### src/rtl/load_store_unit.sv
// load_store_unit: MEM-stage load/store initiator for a word-wide data memory.
// Converts byte/half/word RISC-V accesses into word-aligned req/ready
// transactions with byte enables, formats load data, flags misalignment,
// illegal encodings and memory timeouts, and stalls the pipeline meanwhile.
module load_store_unit #(
   parameter int ADDR_WIDTH     = 32,
   parameter int TIMEOUT_CYCLES = 16
) (
   input  logic                  clk,
   input  logic                  rst_n,
   input  logic                  memRead,
   input  logic                  memWrite,
   input  logic [2:0]            funct3,
   input  logic [ADDR_WIDTH-1:0] addr,
   input  logic [31:0]           storeData,
   output logic [31:0]           loadData,
   output logic                  loadDone,
   output logic                  stall,
   output logic                  misaligned,
   output logic                  accessFault,
   output logic                  memReq,
   output logic                  memWe,
   output logic [ADDR_WIDTH-3:0] memAdr,
   output logic [3:0]            memBe,
   output logic [31:0]           memWdata,
   input  logic [31:0]           memRdata,
   input  logic                  memReady
);

   localparam int CW = $clog2(TIMEOUT_CYCLES + 1);

   typedef enum logic [1:0] {
      S_IDLE   = 2'd0,
      S_ACCESS = 2'd1,
      S_DONE   = 2'd2
   } state_t;

   state_t        state;
   logic [CW-1:0] cnt;
   logic [2:0]    funct3_q;
   logic [1:0]    off_q;
   logic          we_q;
   logic [3:0]    be_q;

   logic          req;
   logic          illegal;
   logic          misal;
   logic [3:0]    be_new;
   logic [31:0]   wdata_new;
   logic [31:0]   byte_sh;
   logic [31:0]   half_sh;
   logic [31:0]   fmt_data;

   // Request decode in IDLE: legality, alignment, store lanes and byte enables.
   always_comb begin
      req       = memRead | memWrite;
      illegal   = (funct3 == 3'b011) || (funct3 == 3'b110) || (funct3 == 3'b111) ||
                  (memWrite && funct3[2]);
      misal     = 1'b0;
      be_new    = 4'b0000;
      wdata_new = storeData;
      case (funct3[1:0])
         2'b00:   misal = 1'b0;
         2'b01:   misal = addr[0];
         default: misal = (addr[1:0] != 2'b00);
      endcase
      // A store wins when both read and write are requested.
      if (memWrite) begin
         case (funct3[1:0])
            2'b00: begin
               be_new    = 4'b0001 << addr[1:0];
               wdata_new = {4{storeData[7:0]}};
            end
            2'b01: begin
               be_new    = 4'b0011 << addr[1:0];
               wdata_new = {2{storeData[15:0]}};
            end
            default: begin
               be_new    = 4'b1111;
               wdata_new = storeData;
            end
         endcase
      end
   end

   // Load formatting: pick the addressed byte/half and extend per funct3.
   always_comb begin
      byte_sh  = memRdata >> {off_q, 3'b000};
      half_sh  = memRdata >> {off_q[1], 4'b0000};
      fmt_data = memRdata;
      case (funct3_q)
         3'b000:  fmt_data = {{24{byte_sh[7]}}, byte_sh[7:0]};
         3'b100:  fmt_data = {24'd0, byte_sh[7:0]};
         3'b001:  fmt_data = {{16{half_sh[15]}}, half_sh[15:0]};
         3'b101:  fmt_data = {16'd0, half_sh[15:0]};
         default: fmt_data = memRdata;
      endcase
   end

   // Bus and stall outputs; derived from state so reset drops them at once.
   always_comb begin
      memReq = (state == S_ACCESS);
      memWe  = memReq & we_q;
      memBe  = memReq ? be_q : 4'b0000;
      stall  = (state == S_ACCESS) || ((state == S_IDLE) && req);
   end

   // Access FSM: IDLE -> ACCESS -> DONE -> IDLE, with one-cycle status pulses.
   always_ff @(posedge clk or negedge rst_n) begin
      if (!rst_n) begin
         state       <= S_IDLE;
         cnt         <= '0;
         funct3_q    <= 3'b000;
         off_q       <= 2'b00;
         we_q        <= 1'b0;
         be_q        <= 4'b0000;
         memAdr      <= '0;
         memWdata    <= 32'd0;
         loadData    <= 32'd0;
         loadDone    <= 1'b0;
         misaligned  <= 1'b0;
         accessFault <= 1'b0;
      end else begin
         loadDone    <= 1'b0;
         misaligned  <= 1'b0;
         accessFault <= 1'b0;
         case (state)
            S_IDLE: begin
               if (req) begin
                  if (illegal) begin
                     accessFault <= 1'b1;
                  end else if (misal) begin
                     misaligned <= 1'b1;
                  end else begin
                     funct3_q <= funct3;
                     off_q    <= addr[1:0];
                     we_q     <= memWrite;
                     be_q     <= be_new;
                     memAdr   <= addr[ADDR_WIDTH-1:2];
                     memWdata <= wdata_new;
                     cnt      <= '0;
                     state    <= S_ACCESS;
                  end
               end
            end
            S_ACCESS: begin
               if (memReady) begin
                  if (!we_q) loadData <= fmt_data;
                  loadDone <= 1'b1;
                  state    <= S_DONE;
               end else if (cnt == CW'(TIMEOUT_CYCLES - 1)) begin
                  // Memory never answered: abandon the access and report a fault.
                  loadData    <= 32'd0;
                  accessFault <= 1'b1;
                  state       <= S_DONE;
               end else begin
                  cnt <= cnt + 1'b1;
               end
            end
            S_DONE: begin
               cnt   <= '0;
               state <= S_IDLE;
            end
            default: state <= S_IDLE;
         endcase
      end
   end

endmodule

### config.mk
export PLATFORM = asap7
export DESIGN_NAME = load_store_unit
export DESIGN_NICKNAME = d
export VERILOG_FILES = /design/src/rtl/load_store_unit.sv
export SDC_FILE = /design/constraint.sdc
export NUM_CORES = 1
export LEC_CHECK = 0
export ABC_AREA = 0
export ABC_CLOCK_PERIOD_IN_PS = 690
export BUFFER_PORTS_ARGS = -buffer_cell BUFx2_ASAP7_75t_R
export CAP_MARGIN = 5
export CORE_MARGIN = 1
export CORE_UTILIZATION = 50
export CORNER = WC
export CTS_CLUSTER_SIZE = 24
export DETAILED_ROUTE_END_ITERATION = 8
export PLACE_DENSITY = 0.9
export SYNTH_ARGS = -nofsm -noshare
export SYNTH_HDL_FRONTEND = slang
export SYNTH_SLANG_ARGS = --single-unit
### constraint.sdc
# times in ps, capacitances in fF
create_clock -name clk -period 690 [get_ports clk]
set_input_delay 34.5 -clock clk [delete_from_list [all_inputs] [get_ports clk]]
set_output_delay 34.5 -clock clk [all_outputs]
set_load 1 [all_outputs]
# After elaboration in Yosys (flattened, before gate mapping)
# Index checks and enable logic that the tools add are counted.
[totals] input_bits=104 out_inout_bits=104 elab_cells=87 reg_bits=114
[op_classes] shift=4 n_reduce_logical=16 addsub=1 n_bitwise=4 eq_ne=17 mux=33
[ops] op="32-bit two-way mux" n=4
[ops] op="32-bit one-hot mux with 4 select lines" n=1
[ops] op="32-bit one-hot mux with 2 select lines" n=1
[ops] op="32-bit by 5-bit >> shifter with 16-bit output" n=1
[ops] op="32-bit by 5-bit >> shifter with 8-bit output" n=1
[ops] op="5-bit two-way mux" n=5
[ops] op="5-bit one-hot mux with 3 select lines" n=1
[ops] op="3-bit == test, second input constant" n=4
[ops] op="2-bit != test, second input constant" n=6
[ops] op="1-bit two-way mux" n=10
[ops] op="2-bit two-way mux" n=5
[ops] op="4-bit two-way mux" n=2
[ops] op="4-bit one-hot mux with 2 select lines" n=1
[ops] op="4-bit AND reduction" n=2
[ops] op="6-bit AND reduction" n=1
[ops] op="5-bit by 1-bit adder with 5-bit output, second input constant" n=1
[ops] op="5-bit by 4-bit == test with 1-bit output, second input constant" n=1
[ops] op="2-bit by 1-bit == test with 1-bit output, second input constant" n=2
[ops] op="2-bit logical NOT" n=2
[ops] op="1-bit logical OR" n=4
[ops] op="1-bit one-hot mux with 2 select lines" n=2
[ops] op="2-bit one-hot mux with 2 select lines" n=1
[ops] op="2-bit nonzero test" n=2
[ops] op="1-bit by 2-bit << shifter with 4-bit output, first input constant" n=1
[ops] op="12 further kinds" n=14

# Longest topological paths before layout
# Gate-level depths: netlist (run 1).
[depth] depth_word=7 depth_mapped=8 ltp_nobuf=5

# Worst setup path after synthesis (run 1)
# OpenSTA, ideal clock, no wires.
[synth_timing] kind="reg2reg" startpoint="register cnt[2]" endpoint="register loadData[10]" synth_period_minus_slack_ps=404.3 n_path_buf=2 required_time_ps=678.8 path_slack_ps=285.7 setup_time_ps=11.2 stages_incl_launch_ff=8 arrival_ps=393.1 path_cell_list="DFFASRHQNx1 OR3x1 OR3x1 OR2x2 AO21x2 BUFx6f AO32x1 BUFx2"
[synth_between] elab_chain_cells=3
[synth_rtl] item="start, declared" line="39" text="logic [CW-1:0] cnt;"
[synth_rtl] item="start signal, assigned" line="157" text="cnt <= cnt + 1'b1;"
[synth_rtl] item="5-bit by 4-bit == test with 1-bit output" line="151" text="end else if (cnt == CW'(TIMEOUT_CYCLES - 1)) begin"
[synth_rtl] item="2-bit nonzero test (no source line)"
[synth_rtl] item="3-bit AND reduction (no source line)"
[synth_rtl] item="end signal, assigned" line="148" text="if (!we_q) loadData <= fmt_data;"
[synth_rtl] item="end, declared" line="16" text="output logic [31:0] loadData,"
# No other way between the ends.
# A chain may end at the register's enable or synchronous reset.

# Worst setup path in the final report (run 1)
[layout_timing] startpoint="register state[0]" endpoint="register memWdata[10]"
[layout_between] elab_chain_cells=2
[layout_rtl] item="start, declared" line="38" text="state_t state;"
[layout_rtl] item="start signal, assigned" line="111" text="state <= S_IDLE;"
[layout_rtl] item="start signal, assigned" line="142" text="state <= S_ACCESS;"
[layout_rtl] item="start signal, assigned" line="150" text="state <= S_DONE;"
[layout_rtl] item="2-bit logical NOT" line="127" text="case (state)"
[layout_rtl] item="4-bit AND reduction (no source line)"
[layout_rtl] item="end signal, assigned" line="140" text="memWdata <= wdata_new;"
[layout_rtl] item="end, declared" line="25" text="output logic [31:0] memWdata,"
# No other way between the ends.

==> summary.txt, run 1 <==
Run status
  – Status: finished clean

Synth
  – Synth unique cells: 29
  – Share of the synthesized area in the top cell type: 49.9%
  – Post-Syn Area: 86.6 sq um
  – Yosys synthesis warning count: 1
  – Seq/Total Area, Yosys: between 40% and 50%
  – Mapped Avg Cell Area: 0.137 sq um
  – Seq cells post-synth: 114
  – Synthesized instance count: 631
  – Largest cells by area after synthesis: DFFASRHQNx1 50%, AO21x1 10%, INVx1 6.3%
  – Post-synth top area cell: DFFASRHQNx1

Global routing
  – First-pass GRT wire length: 4050 microns
  – Vias in the first global route: 7894
  – GRT Resource Usage Total: 14.0%
  – Largest net degree at the start of global routing: 84
  – Global route overflow: 0

Floorplan
  – Initial core utilization: 50.9%
  – Io pins: 208
  – Die Y: 15.2 microns
  – Core Region: 170 sq um
  – DIE WIDTH: ~15 microns
  – Die area: about 230 sq um
  – Row count: 48

Placed design
  – Placer Congestion: 0.601
  – Setup slack at placement: about 190 ps
  – PortBufs: slightly above 200
  – Post-DP HPWL: ~1600 microns

Layout
  – Share of layout cells above drive strength 1: 45.0%
  – N_diodes: 0
  – Nets: 1208
  – Area grow syn2layout: 43.2%
  – Final core occ: 72.9%

CTS
  – Root Buffer: BUFx4
  – CTS tree: done
  – CTS sink count: about 110
  – Clk pin slew, worst setup/hold paths: 22 ps
  – H-tree depth reported by CTS: 4
  – Clock tree buffer depth: 2
  – Latest clock arrival within the worst-skew pair: roughly 120 ps
  – Total CTS buffers: 17

Min path
  – Hold path startpoint: storeData[9]
  – Hold depth: 4
  – Worst hold path class: input port to flop
  – Hold Path Sink: memWdata[9]

Worst setup path
  – Slowest CP cell: DFFASRHQNx1
  – Worst Path Max Fanout: 65
  – WS Path Type: flop to flop
  – R2R setup slack: 171 ps
  – Reg2reg end: memWdata[10]
  – Worst path max stage delay: 97 ps
  – Critical path capture point type: flop
  – Path depth of the worst reg2reg path: 6
  – CP Cell Sequence: OA211x2 > AND3x1 > NAND2x2 > BUFx6f > AND2x2 > AO21x1
  – Critical path arrival: 605 ps
  – Reg2reg start: state[0]
  – Required @ worst endpoint: 777 ps
  – Startpoint Class: flop

Power
  – Pwr Total: 0.000680 W
  – Switching Fraction: between 30% and 40%
  – Gate power share: 39.2%
  – P_leak: between 1000 and 1500 nW
  – Clock Power Share: 25.3%
  – Switching power: 0.000220 W
  – Sequential share of power: 35.5%
  – Maximum vdd drop: 1.86 mV
  – Internal power: 0.000459 W
  – Power per cell area: 5480 nW/um^2

Drt
  – Via/cell ratio: roughly 6.8
  – Post-route DRC violation count: 0
  – Vias: 8255
  – Detailed Routing Iterations Pass 1: 4
  – Total wire length: between 2000 and 3000 microns
  – Routed len/inst: 2.16 microns
  – Initial DRC Count: 254
  – Antenna-violating nets left: 0

Timing
  – Achievable Freq: 1.93 GHz
  – Setup violations, final: 0
  – RSZ-0062 raised after global routing: false
  – PnR worst setup slack: 171 ps
  – Setup TNS: 0 ps
  – Slew @ Worst Pin: ~230 ps
  – Slew Limit Fails: 0
  – Final min period: 519 ps
  – Max_slew headroom: 29.4%
  – Final Hold Violating Endpoints: 0
  – Final Skew: 9.77 ps
  – Fin crit share: 75.2%

Job
  – Max-Cap Viols: 0
==> cell usage after synthesis (all sizes together) <==
library cell	n
AO222	5
OA211	15
AND4	2
INV	125
AO21	104
NAND2	23
AND3	56
AND2	29
BUF	60
AO31	1
OAI21	4
AO22	6
TIEHI	1
AOI21	11
AO221	25
NOR2	12
OA21	15
AO32	19
DFFASRHQN	114
OR3	2
OR2	2
==> how the worst max path moves through the flow <==
stage	start	endpoint	slack, ps	cells after the start
5_1_grt	state[0]	memWdata[10]	158	6
2_1_floorplan	cnt[2]	loadData[10]	286	7
3_3_place_gp	funct3[0]	memWdata[10]	200	7
4_1_cts	state[0]	memWdata[14]	192	6
6_report	state[0]	memWdata[10]	171	6
3_5_place_dp	funct3[0]	memWdata[14]	191	7
==> through the flow <==
step,hold WS (ps),cells,cell area [sq um]
detailed placement,78.5,994,105
floorplan,6.25,744,91.6
global placement,77.5,994,105
global route,0.134,1211,124
finish,5.08,1211,124
CTS,0.543,1201,123
==> sequential cells by signal, summed over array words and instances, names as in the netlist <==
signal       count
state            2
misaligned       1
off_q            2
loadDone         1
memAdr          30
loadData        32
cnt              5
memWdata        32
be_q             4
we_q             1
funct3_q         3
accessFault      1
==> layout by cell type, fill, tap and decap left out, types with 3 or more instances in the layout <==
master / Yosys / layout
AND2x2: 28 / 28
AND3x1: 56 / 56
AO21x1: 103 / 103
AO221x1: 25 / 25
AO222x2: 5 / 5
AO22x1: 5 / 5
AO32x1: 19 / 19
AOI21x1: 11 / 11
BUFx10: 0 / 19
BUFx2: 48 / 397
BUFx8: 0 / 3
DFFASRHQNx1: 114 / 114
INVx1: 124 / 124
INVx3: 0 / 3
INVx4: 0 / 4
NAND2x1: 22 / 22
NOR2x1: 12 / 12
OA211x2: 15 / 15
OA21x2: 15 / 15
OAI21x1: 4 / 4
TIEHIx1: 1 / 114
==> power groups by stage <==
| stage | registers [W] | clock network, W | logic, W |
|---|---|---|---|
| floorplan | 0.000236 | 0 | 0.000177 |
| global placement | 0.000241 | 0 | 0.000241 |
| detailed placement | 0.000242 | 0 | 0.000244 |
| CTS | 0.000240 | 0.000170 | 0.000259 |
| global route | 0.000244 | 0.000177 | 0.000280 |
| finish | 0.000241 | 0.000172 | 0.000267 |
==> area by class of cell <==
class | instances | area, sq um
Clock buffer | 23 | 4.40
Clock inverter | 7 | 0.569
Fill cell | 678 | 46.0
Inverter | 125 | 5.48
Multi-Input combinational cell | 331 | 33.1
Sequential cell | 114 | 43.2
Tap cell | 96 | 2.80
Tie cell | 114 | 4.99
Timing Repair Buffer | 401 | 29.5
==> cells by family (layout without fill, tap and decap cells) <==
logic type | after synthesis | after routing | share of synthesized area [%]
compound gates | 205 | 205 | 25.3
buf+inv | 185 | 556 | 11.9
flops | 114 | 114 | 49.9
other cells | 1 | 114 | 0.0505
simple gates | 126 | 126 | 12.9
==> layer usage <==
layer | track usage, % | vias up | routed length [microns]
M1 | - | 2940 | -
M2 | 27.3 | 4220 | 700
M3 | 29.6 | 964 | 1340
M4 | 6.07 | 131 | 451
M5 | 5.37 | 0 | 125
M6 | 0 | 0 | 0
M7 | 0 | - | 0
==> timing repair <==
item / CTS / global route
hold buffers: 177 / 10
setup buffers: 0 / 0
hold endpoints to repair: 187 / 10
==> critical path, delay by kind of cell (launching register included) <==
kind / cells / cell delay (ps)
buffers and inverters: 1 / 77
and+or+nand+nor: 3 / 190
AOI/OAI and AO/OA: 2 / 99
DFF: 1 / 97
Note: power is estimated with default switching activity, not from simulation.
==> inputs of run 2 (changes only) <==
--- a/config.mk
+++ b/config.mk
@@ -5,8 +5,8 @@
 export SDC_FILE = /design/constraint.sdc
 export NUM_CORES = 1
 export LEC_CHECK = 0
-export ABC_AREA = 0
-export ABC_CLOCK_PERIOD_IN_PS = 690
+export ABC_AREA = 1
+export ABC_CLOCK_PERIOD_IN_PS = 510
 export BUFFER_PORTS_ARGS = -buffer_cell BUFx2_ASAP7_75t_R
 export CAP_MARGIN = 5
 export CORE_MARGIN = 1
@@ -14,7 +14,7 @@
 export CORNER = WC
 export CTS_CLUSTER_SIZE = 24
 export DETAILED_ROUTE_END_ITERATION = 8
-export PLACE_DENSITY = 0.9
+export PLACE_DENSITY = 0.89
 export SYNTH_ARGS = -nofsm -noshare
 export SYNTH_HDL_FRONTEND = slang
 export SYNTH_SLANG_ARGS = --single-unit
==> constraint.sdc (replaced) <==
# times in ps, capacitances in fF
create_clock -name clk -period 510 [get_ports clk]
set_input_delay 25.5 -clock clk [delete_from_list [all_inputs] [get_ports clk]]
set_output_delay 25.5 -clock clk [all_outputs]
set_load 1 [all_outputs]
==> summary.txt, run 2 <==
Run status
  – Status: finished clean

Drt
  – Vias: about 9600
  – Antenna-violating nets left: 0
  – M3 wire length: 1660 microns
  – Detailed Routing Iterations Pass 1: 4
  – Routed wl M4: 410 microns
  – DRT M2 WL: around 900 microns
  – Post-route DRC violation count: 0
  – Top layer reached by signal wires: M5
  – Via/cell ratio: between 6 and 7
  – Total wire length: 3120 microns
  – Routed len/inst: slightly above 2 microns
  – Initial DRC Count: 222

Synth
  – Synthesized instance count: 760
  – Primary FF master, synth: DFFASRHQNx1
  – Seq cells post-synth: around 110
  – Seq/Total Area, Yosys: approximately 43%
  – FFs w/ async S/R, synth: 100%
  – Share of the synthesized area in the top cell type: a little over two fifths
  – Mapped Avg Cell Area: 0.132 sq um
  – Count leader, synth: INVx1
  – Post-synth top area cell: DFFASRHQNx1
  – Yosys synthesis warning count: 1
  – Largest cells by area after synthesis: DFFASRHQNx1 43%, OAI21x1 17%, NAND2x1 11%
  – Post-Syn Area: 100 sq um
  – Commonest cells in the netlist: 176 x INVx1, 147 x OAI21x1, 128 x NAND2x1, 114 x DFFASRHQNx1, 28 x BUFx2
  – Synth unique cells: 30

Timing
  – Max_slew headroom: 36.3%
  – Setup violations, final: 0
  – PnR worst setup slack: 14.5 ps
  – Achievable Freq: 2.02 GHz
  – Final Skew: 8.83 ps
  – RSZ-0062 raised after global routing: false
  – Final min period: 496 ps
  – Slew @ Worst Pin: ~200 ps
  – Setup TNS: 0 ps
  – Fin crit share: 97.2%
  – WHS: 4.55 ps
  – Final Hold Violating Endpoints: 0
  – Slew Limit Fails: 0

Global routing
  – First-pass GRT wire length: roughly 4600 microns
  – GRT Resource Usage Total: between 10% and 20%
  – Vias in the first global route: 8867
  – Global route overflow: 0
  – Largest net degree at the start of global routing: between 70 and 80

Worst setup path
  – WS Path Type: flop to flop
  – Startpoint Class: flop
  – Critical path's top delay family: simple AND/OR/NAND/NOR gates
  – Required @ worst endpoint: 598 ps
  – Worst Path Max Fanout: 54
  – Slowest CP cell: DFFASRHQNx1
  – Critical path capture point type: flop
  – Worst path max stage delay: 133 ps
  – Critical path arrival: 583 ps
  – CP Cell Sequence: AND2x2 > INVx1 > OR3x1 > BUFx6f > NAND2x1 > OAI21x1 > BUFx2
  – CP Buf/Inv Count: 3

Floorplan
  – Row count: 52
  – Die area: 261 sq um
  – Core Region: 198 sq um
  – Initial core utilization: 50.7%
  – Die Y: about 16 microns
  – Io pins: 208
  – DIE WIDTH: about 16 microns

CTS
  – H-tree depth reported by CTS: 4
  – CTS sink count: 114
  – Latest clock arrival within the worst-skew pair: 123 ps
  – CTS tree: done
  – Total CTS buffers: 17
  – Clk pin slew, worst setup/hold paths: between 20 and 25 ps
  – Clock tree buffer depth: 2
  – Root Buffer: BUFx4

Layout
  – Most common cell after layout, fill and taps aside: BUFx2
  – Area grow syn2layout: 48.8%
  – Share of layout cells above drive strength 1: 43.6%
  – Largest registers: loadData: 32 flops, memWdata: 32 flops, memAdr: 30 flops
  – N_diodes: 0
  – Most frequent cells in the layout: 522 x BUFx2, 176 x INVx1, 147 x OAI21x1, 128 x NAND2x1
  – Final instance area: around 150 sq um
  – Filler cells: roughly 760
  – Nets: 1489

Placed design
  – Placer Congestion: 0.588
  – Setup slack at placement: about 59 ps
  – PortBufs: 207
  – Post-DP Area: 122 sq um
  – Post-DP HPWL: 1710 microns

Power
  – Power per cell area: 8160 nW/um^2
  – Maximum vdd drop: 2.99 mV
  – Pwr Total: 0.00122 W
  – P_leak: 1490 nW

Job
  – Max-Cap Viols: 0

Min path
  – Worst hold path class: input port to flop
run 2: logic make-up (layout without fill, tap and decap cells):
logic type	Yosys count	count (layout)	synth area share (%)
buf+inv	223	748	11.6
compound gates	218	218	26.0
simple gates	204	204	19.3
flops	114	114	43.1
other cells	1	114	0.0436
run 2: worst reg2reg max path: stages, from the launching register on:
cell         delay [ps]
DFFASRHQNx1         133
AND2x2               67
INVx1                19
OR3x1                39
BUFx6f               78
NAND2x1              72
OAI21x1              18
BUFx2                36
run 2: final cells by class:
class	count	area [sq um]	share of cell area [%]
tap	104	3.03	2.03
clock buffer	19	3.75	2.51
sequential	114	43.2	28.9
clock inverter	13	1.25	0.840
tie	114	4.99	3.34
timing repair buffer	535	39.6	26.5
inverter	181	8.03	5.38
multi-input combinational	422	45.4	30.4
run 2: metal layers:
metal / global-route usage (%) / up-vias
M7: 0.195 / -
M6: 0.0240 / 0
M5: 5.09 / 0
M4: 5.53 / 160
M3: 30.0 / 861
M2: 26.6 / 5046
M1: - / 3495
run 2: power by group:
group | switching [W] | internal, W
registers | 0.0000445 | 0.000321
logic | 0.000348 | 0.000270
clock network | 0.000103 | 0.000131
total | 0.000495 | 0.000722
run 2: per-stage QoR:
stage          utilization [%]  instances
6_report                  75.5       1502
5_1_grt                   75.5       1502
4_1_cts                   72.9       1432
3_5_place_dp              61.5       1160
3_3_place_gp              61.5       1160
2_1_floorplan                -        873
run 2: path summary, 6_finish.rpt:
kind	startpoint	to	slack [ps]	cells after the start
worst min-delay path	memRdata[7]	loadData[7]	5	6
min in group asynchronous	rst_n	loadData[28]	12	5
worst min register to register	loadData[7]	loadData[7]	82	1
worst max-delay path	state[1]	memWdata[24]	14	7
worst max register to register	state[1]	memWdata[24]	14	7
max in group asynchronous	rst_n	loadData[1]	403	5
run 2: what timing repair did:
action	4_1_cts	5_1_grt
endpoints found under the hold margin	182	33
hold buffers	240	70
setup buffers	0	0
==> inputs of run 3 (changes only) <==
--- a/config.mk
+++ b/config.mk
@@ -9,12 +9,14 @@
 export ABC_CLOCK_PERIOD_IN_PS = 510
 export BUFFER_PORTS_ARGS = -buffer_cell BUFx2_ASAP7_75t_R
 export CAP_MARGIN = 5
+export CELL_PAD_IN_SITES_DETAIL_PLACEMENT = 1
+export CELL_PAD_IN_SITES_GLOBAL_PLACEMENT = 2
 export CORE_MARGIN = 1
-export CORE_UTILIZATION = 50
+export CORE_UTILIZATION = 34
 export CORNER = WC
 export CTS_CLUSTER_SIZE = 24
 export DETAILED_ROUTE_END_ITERATION = 8
-export PLACE_DENSITY = 0.89
+export PLACE_DENSITY = 0.94
 export SYNTH_ARGS = -nofsm -noshare
 export SYNTH_HDL_FRONTEND = slang
 export SYNTH_SLANG_ARGS = --single-unit
==> summary.txt, run 3 (synthesized netlist as in run 2, its figures left out) <==
Run status
  – Status: finished clean

CTS
  – Clock tree buffer depth: 2
  – CTS tree: done
  – Root Buffer: BUFx4
  – Clk pin slew, worst setup/hold paths: 22 ps
  – H-tree depth reported by CTS: 4
  – Setup bufs post-CTS: 0
  – CTS sink count: ~110
  – Latest clock arrival within the worst-skew pair: approximately 130 ps
  – Total CTS buffers: 17

Layout
  – Share of layout cells above drive strength 1: 44.6%
  – N_diodes: 0
  – Most frequent cells in the layout: 546 x BUFx2, 176 x INVx1, 147 x OAI21x1, 128 x NAND2x1
  – Area grow syn2layout: 51.4%
  – Largest registers: loadData: 32 flops, memWdata: 32 flops, memAdr: 30 flops
  – Final instance area: between 150 and 200 sq um
  – Most common cell after layout, fill and taps aside: BUFx2
  – Storage element area: 43.2 sq um
  – Filler cells: 2210
  – Area of the multi-input gates: 45.4 sq um
  – Nets: 1514

Timing
  – RSZ-0062 raised after global routing: false
  – PnR worst setup slack: 14.3 ps
  – Slew Limit Fails: 0
  – Max_slew headroom: 33.9%
  – Final Skew: about 9.4 ps
  – Final Hold Violating Endpoints: 0
  – Setup TNS: 0 ps
  – Achievable Freq: 2.02 GHz
  – Final min period: between 400 and 500 ps
  – WHS: 4.57 ps
  – Setup violations, final: 0
  – Slew @ Worst Pin: roughly 210 ps
  – Fin crit share: 97.2%

Worst setup path
  – Critical path arrival: between 500 and 600 ps
  – Required @ worst endpoint: 603 ps
  – R2R setup slack: between 10 and 15 ps
  – Worst Path Max Fanout: 21
  – Startpoint Class: flop
  – Critical path capture point type: flop
  – WS Path Type: flop to flop

Drt
  – Detailed Routing Iterations Pass 1: 4
  – Initial DRC Count: 250
  – Total wire length: 3630 microns
  – Post-route DRC violation count: 0
  – Antenna-violating nets left: 0
  – Via/cell ratio: 6.27
  – Routed len/inst: approximately 2.3 microns
  – Vias: 9714

Power
  – Power per cell area: 8240 nW/um^2
  – P_leak: 1520 nW
  – Pwr Total: between 0.001 and 0.0015 W
  – Maximum vdd drop: 2.91 mV

Placed design
  – Setup slack at placement: 6.10 ps
  – Post-DP HPWL: 1930 microns
  – Post-DP Area: 122 sq um
  – Placer Congestion: 0.556
  – PortBufs: approximately 210

Floorplan
  – Io pins: 208
  – Core Region: 291 sq um
  – Row count: 63
  – Die Y: 19.2 microns
  – Die area: 368 sq um
  – Initial core utilization: between 30% and 40%
  – DIE WIDTH: 19.2 microns

Global routing
  – Vias in the first global route: 9113
  – Largest net degree at the start of global routing: 60
  – GRT Resource Usage Total: 11.5%
  – Global route overflow: 0
  – First-pass GRT wire length: 5200 microns

Min path
  – Worst hold path class: input port to flop

Job
  – Max-Cap Viols: 0
## run 3: cell count changes in the layout (fill, tap and decap cells not counted)
| cell | before | now |
|---|---|---|
| BUFx2 | 522 | 546 |
| BUFx3 | 4 | 8 |
| INVx6 | 3 | 0 |
| BUFx10 | 17 | 19 |
| BUFx5 | 4 | 3 |
| BUFx6f | 4 | 3 |
| BUFx8 | 2 | 3 |
| INVx2 | 3 | 2 |
| INVx3 | 3 | 2 |
| INVx4 | 5 | 6 |
## run 3: area by class of cell
| type | count | area share (%) |
|---|---|---|
| Clock buffer | 23 | 2.90 |
| Clock inverter | 9 | 0.547 |
| Inverter | 181 | 5.31 |
| Multi-Input combinational cell | 422 | 29.9 |
| Sequential cell | 114 | 28.4 |
| Tap cell | 126 | 2.42 |
| Tie cell | 114 | 3.28 |
| Timing Repair Buffer | 560 | 27.2 |
## run 3: per-layer routing
layer	track usage (%)	up-vias	routed length (microns)
M5	2.98	0	117
M6	0	0	0
M3	25.1	745	1940
M2	24.0	5305	1190
M4	3.84	119	388
M1	-	3545	-
M7	0	-	0
## run 3: final timing paths
kind | cells past startpoint | start | to
setup / recovery | 8 | state[1] | memWdata[8]
hold / removal | 5 | memRdata[18] | loadData[18]
setup reg to reg | 8 | state[1] | memWdata[8]
hold reg to reg | 1 | loadData[15] | loadData[15]
max in group asynchronous | 5 | rst_n | memAdr[17]
min in group asynchronous | 5 | rst_n | off_q[0]
## run 3: per-stage QoR
step / cells / util (%)
2_1_floorplan: 873 / -
3_3_place_gp: 1186 / 42.1
5_1_grt: 1549 / 52.2
6_report: 1549 / 52.2
3_5_place_dp: 1186 / 42.1
4_1_cts: 1463 / 50.0
## run 3: repair_timing
action                                 in CTS  in global routing
setup endpoints to repair                   0                 16
hold buffers                              245                 86
endpoints found under the hold margin     168                 33
## run 3: critical path, stage by stage (launching register included)
cell and delay (ps):
DFFASRHQNx1 135, AND2x2 67, INVx1 20, OR3x1 32, BUFx2 41, BUFx3 76
NAND2x1 37, OAI21x1 18, BUFx2 34
## run 3: power by group
| part | switching [W] | internal [W] | leakage (nW) |
|---|---|---|---|
| registers | 0.0000468 | 0.000321 | 254 |
| logic | 0.000356 | 0.000281 | 1170 |
| clock network | 0.0000987 | 0.000146 | 104 |
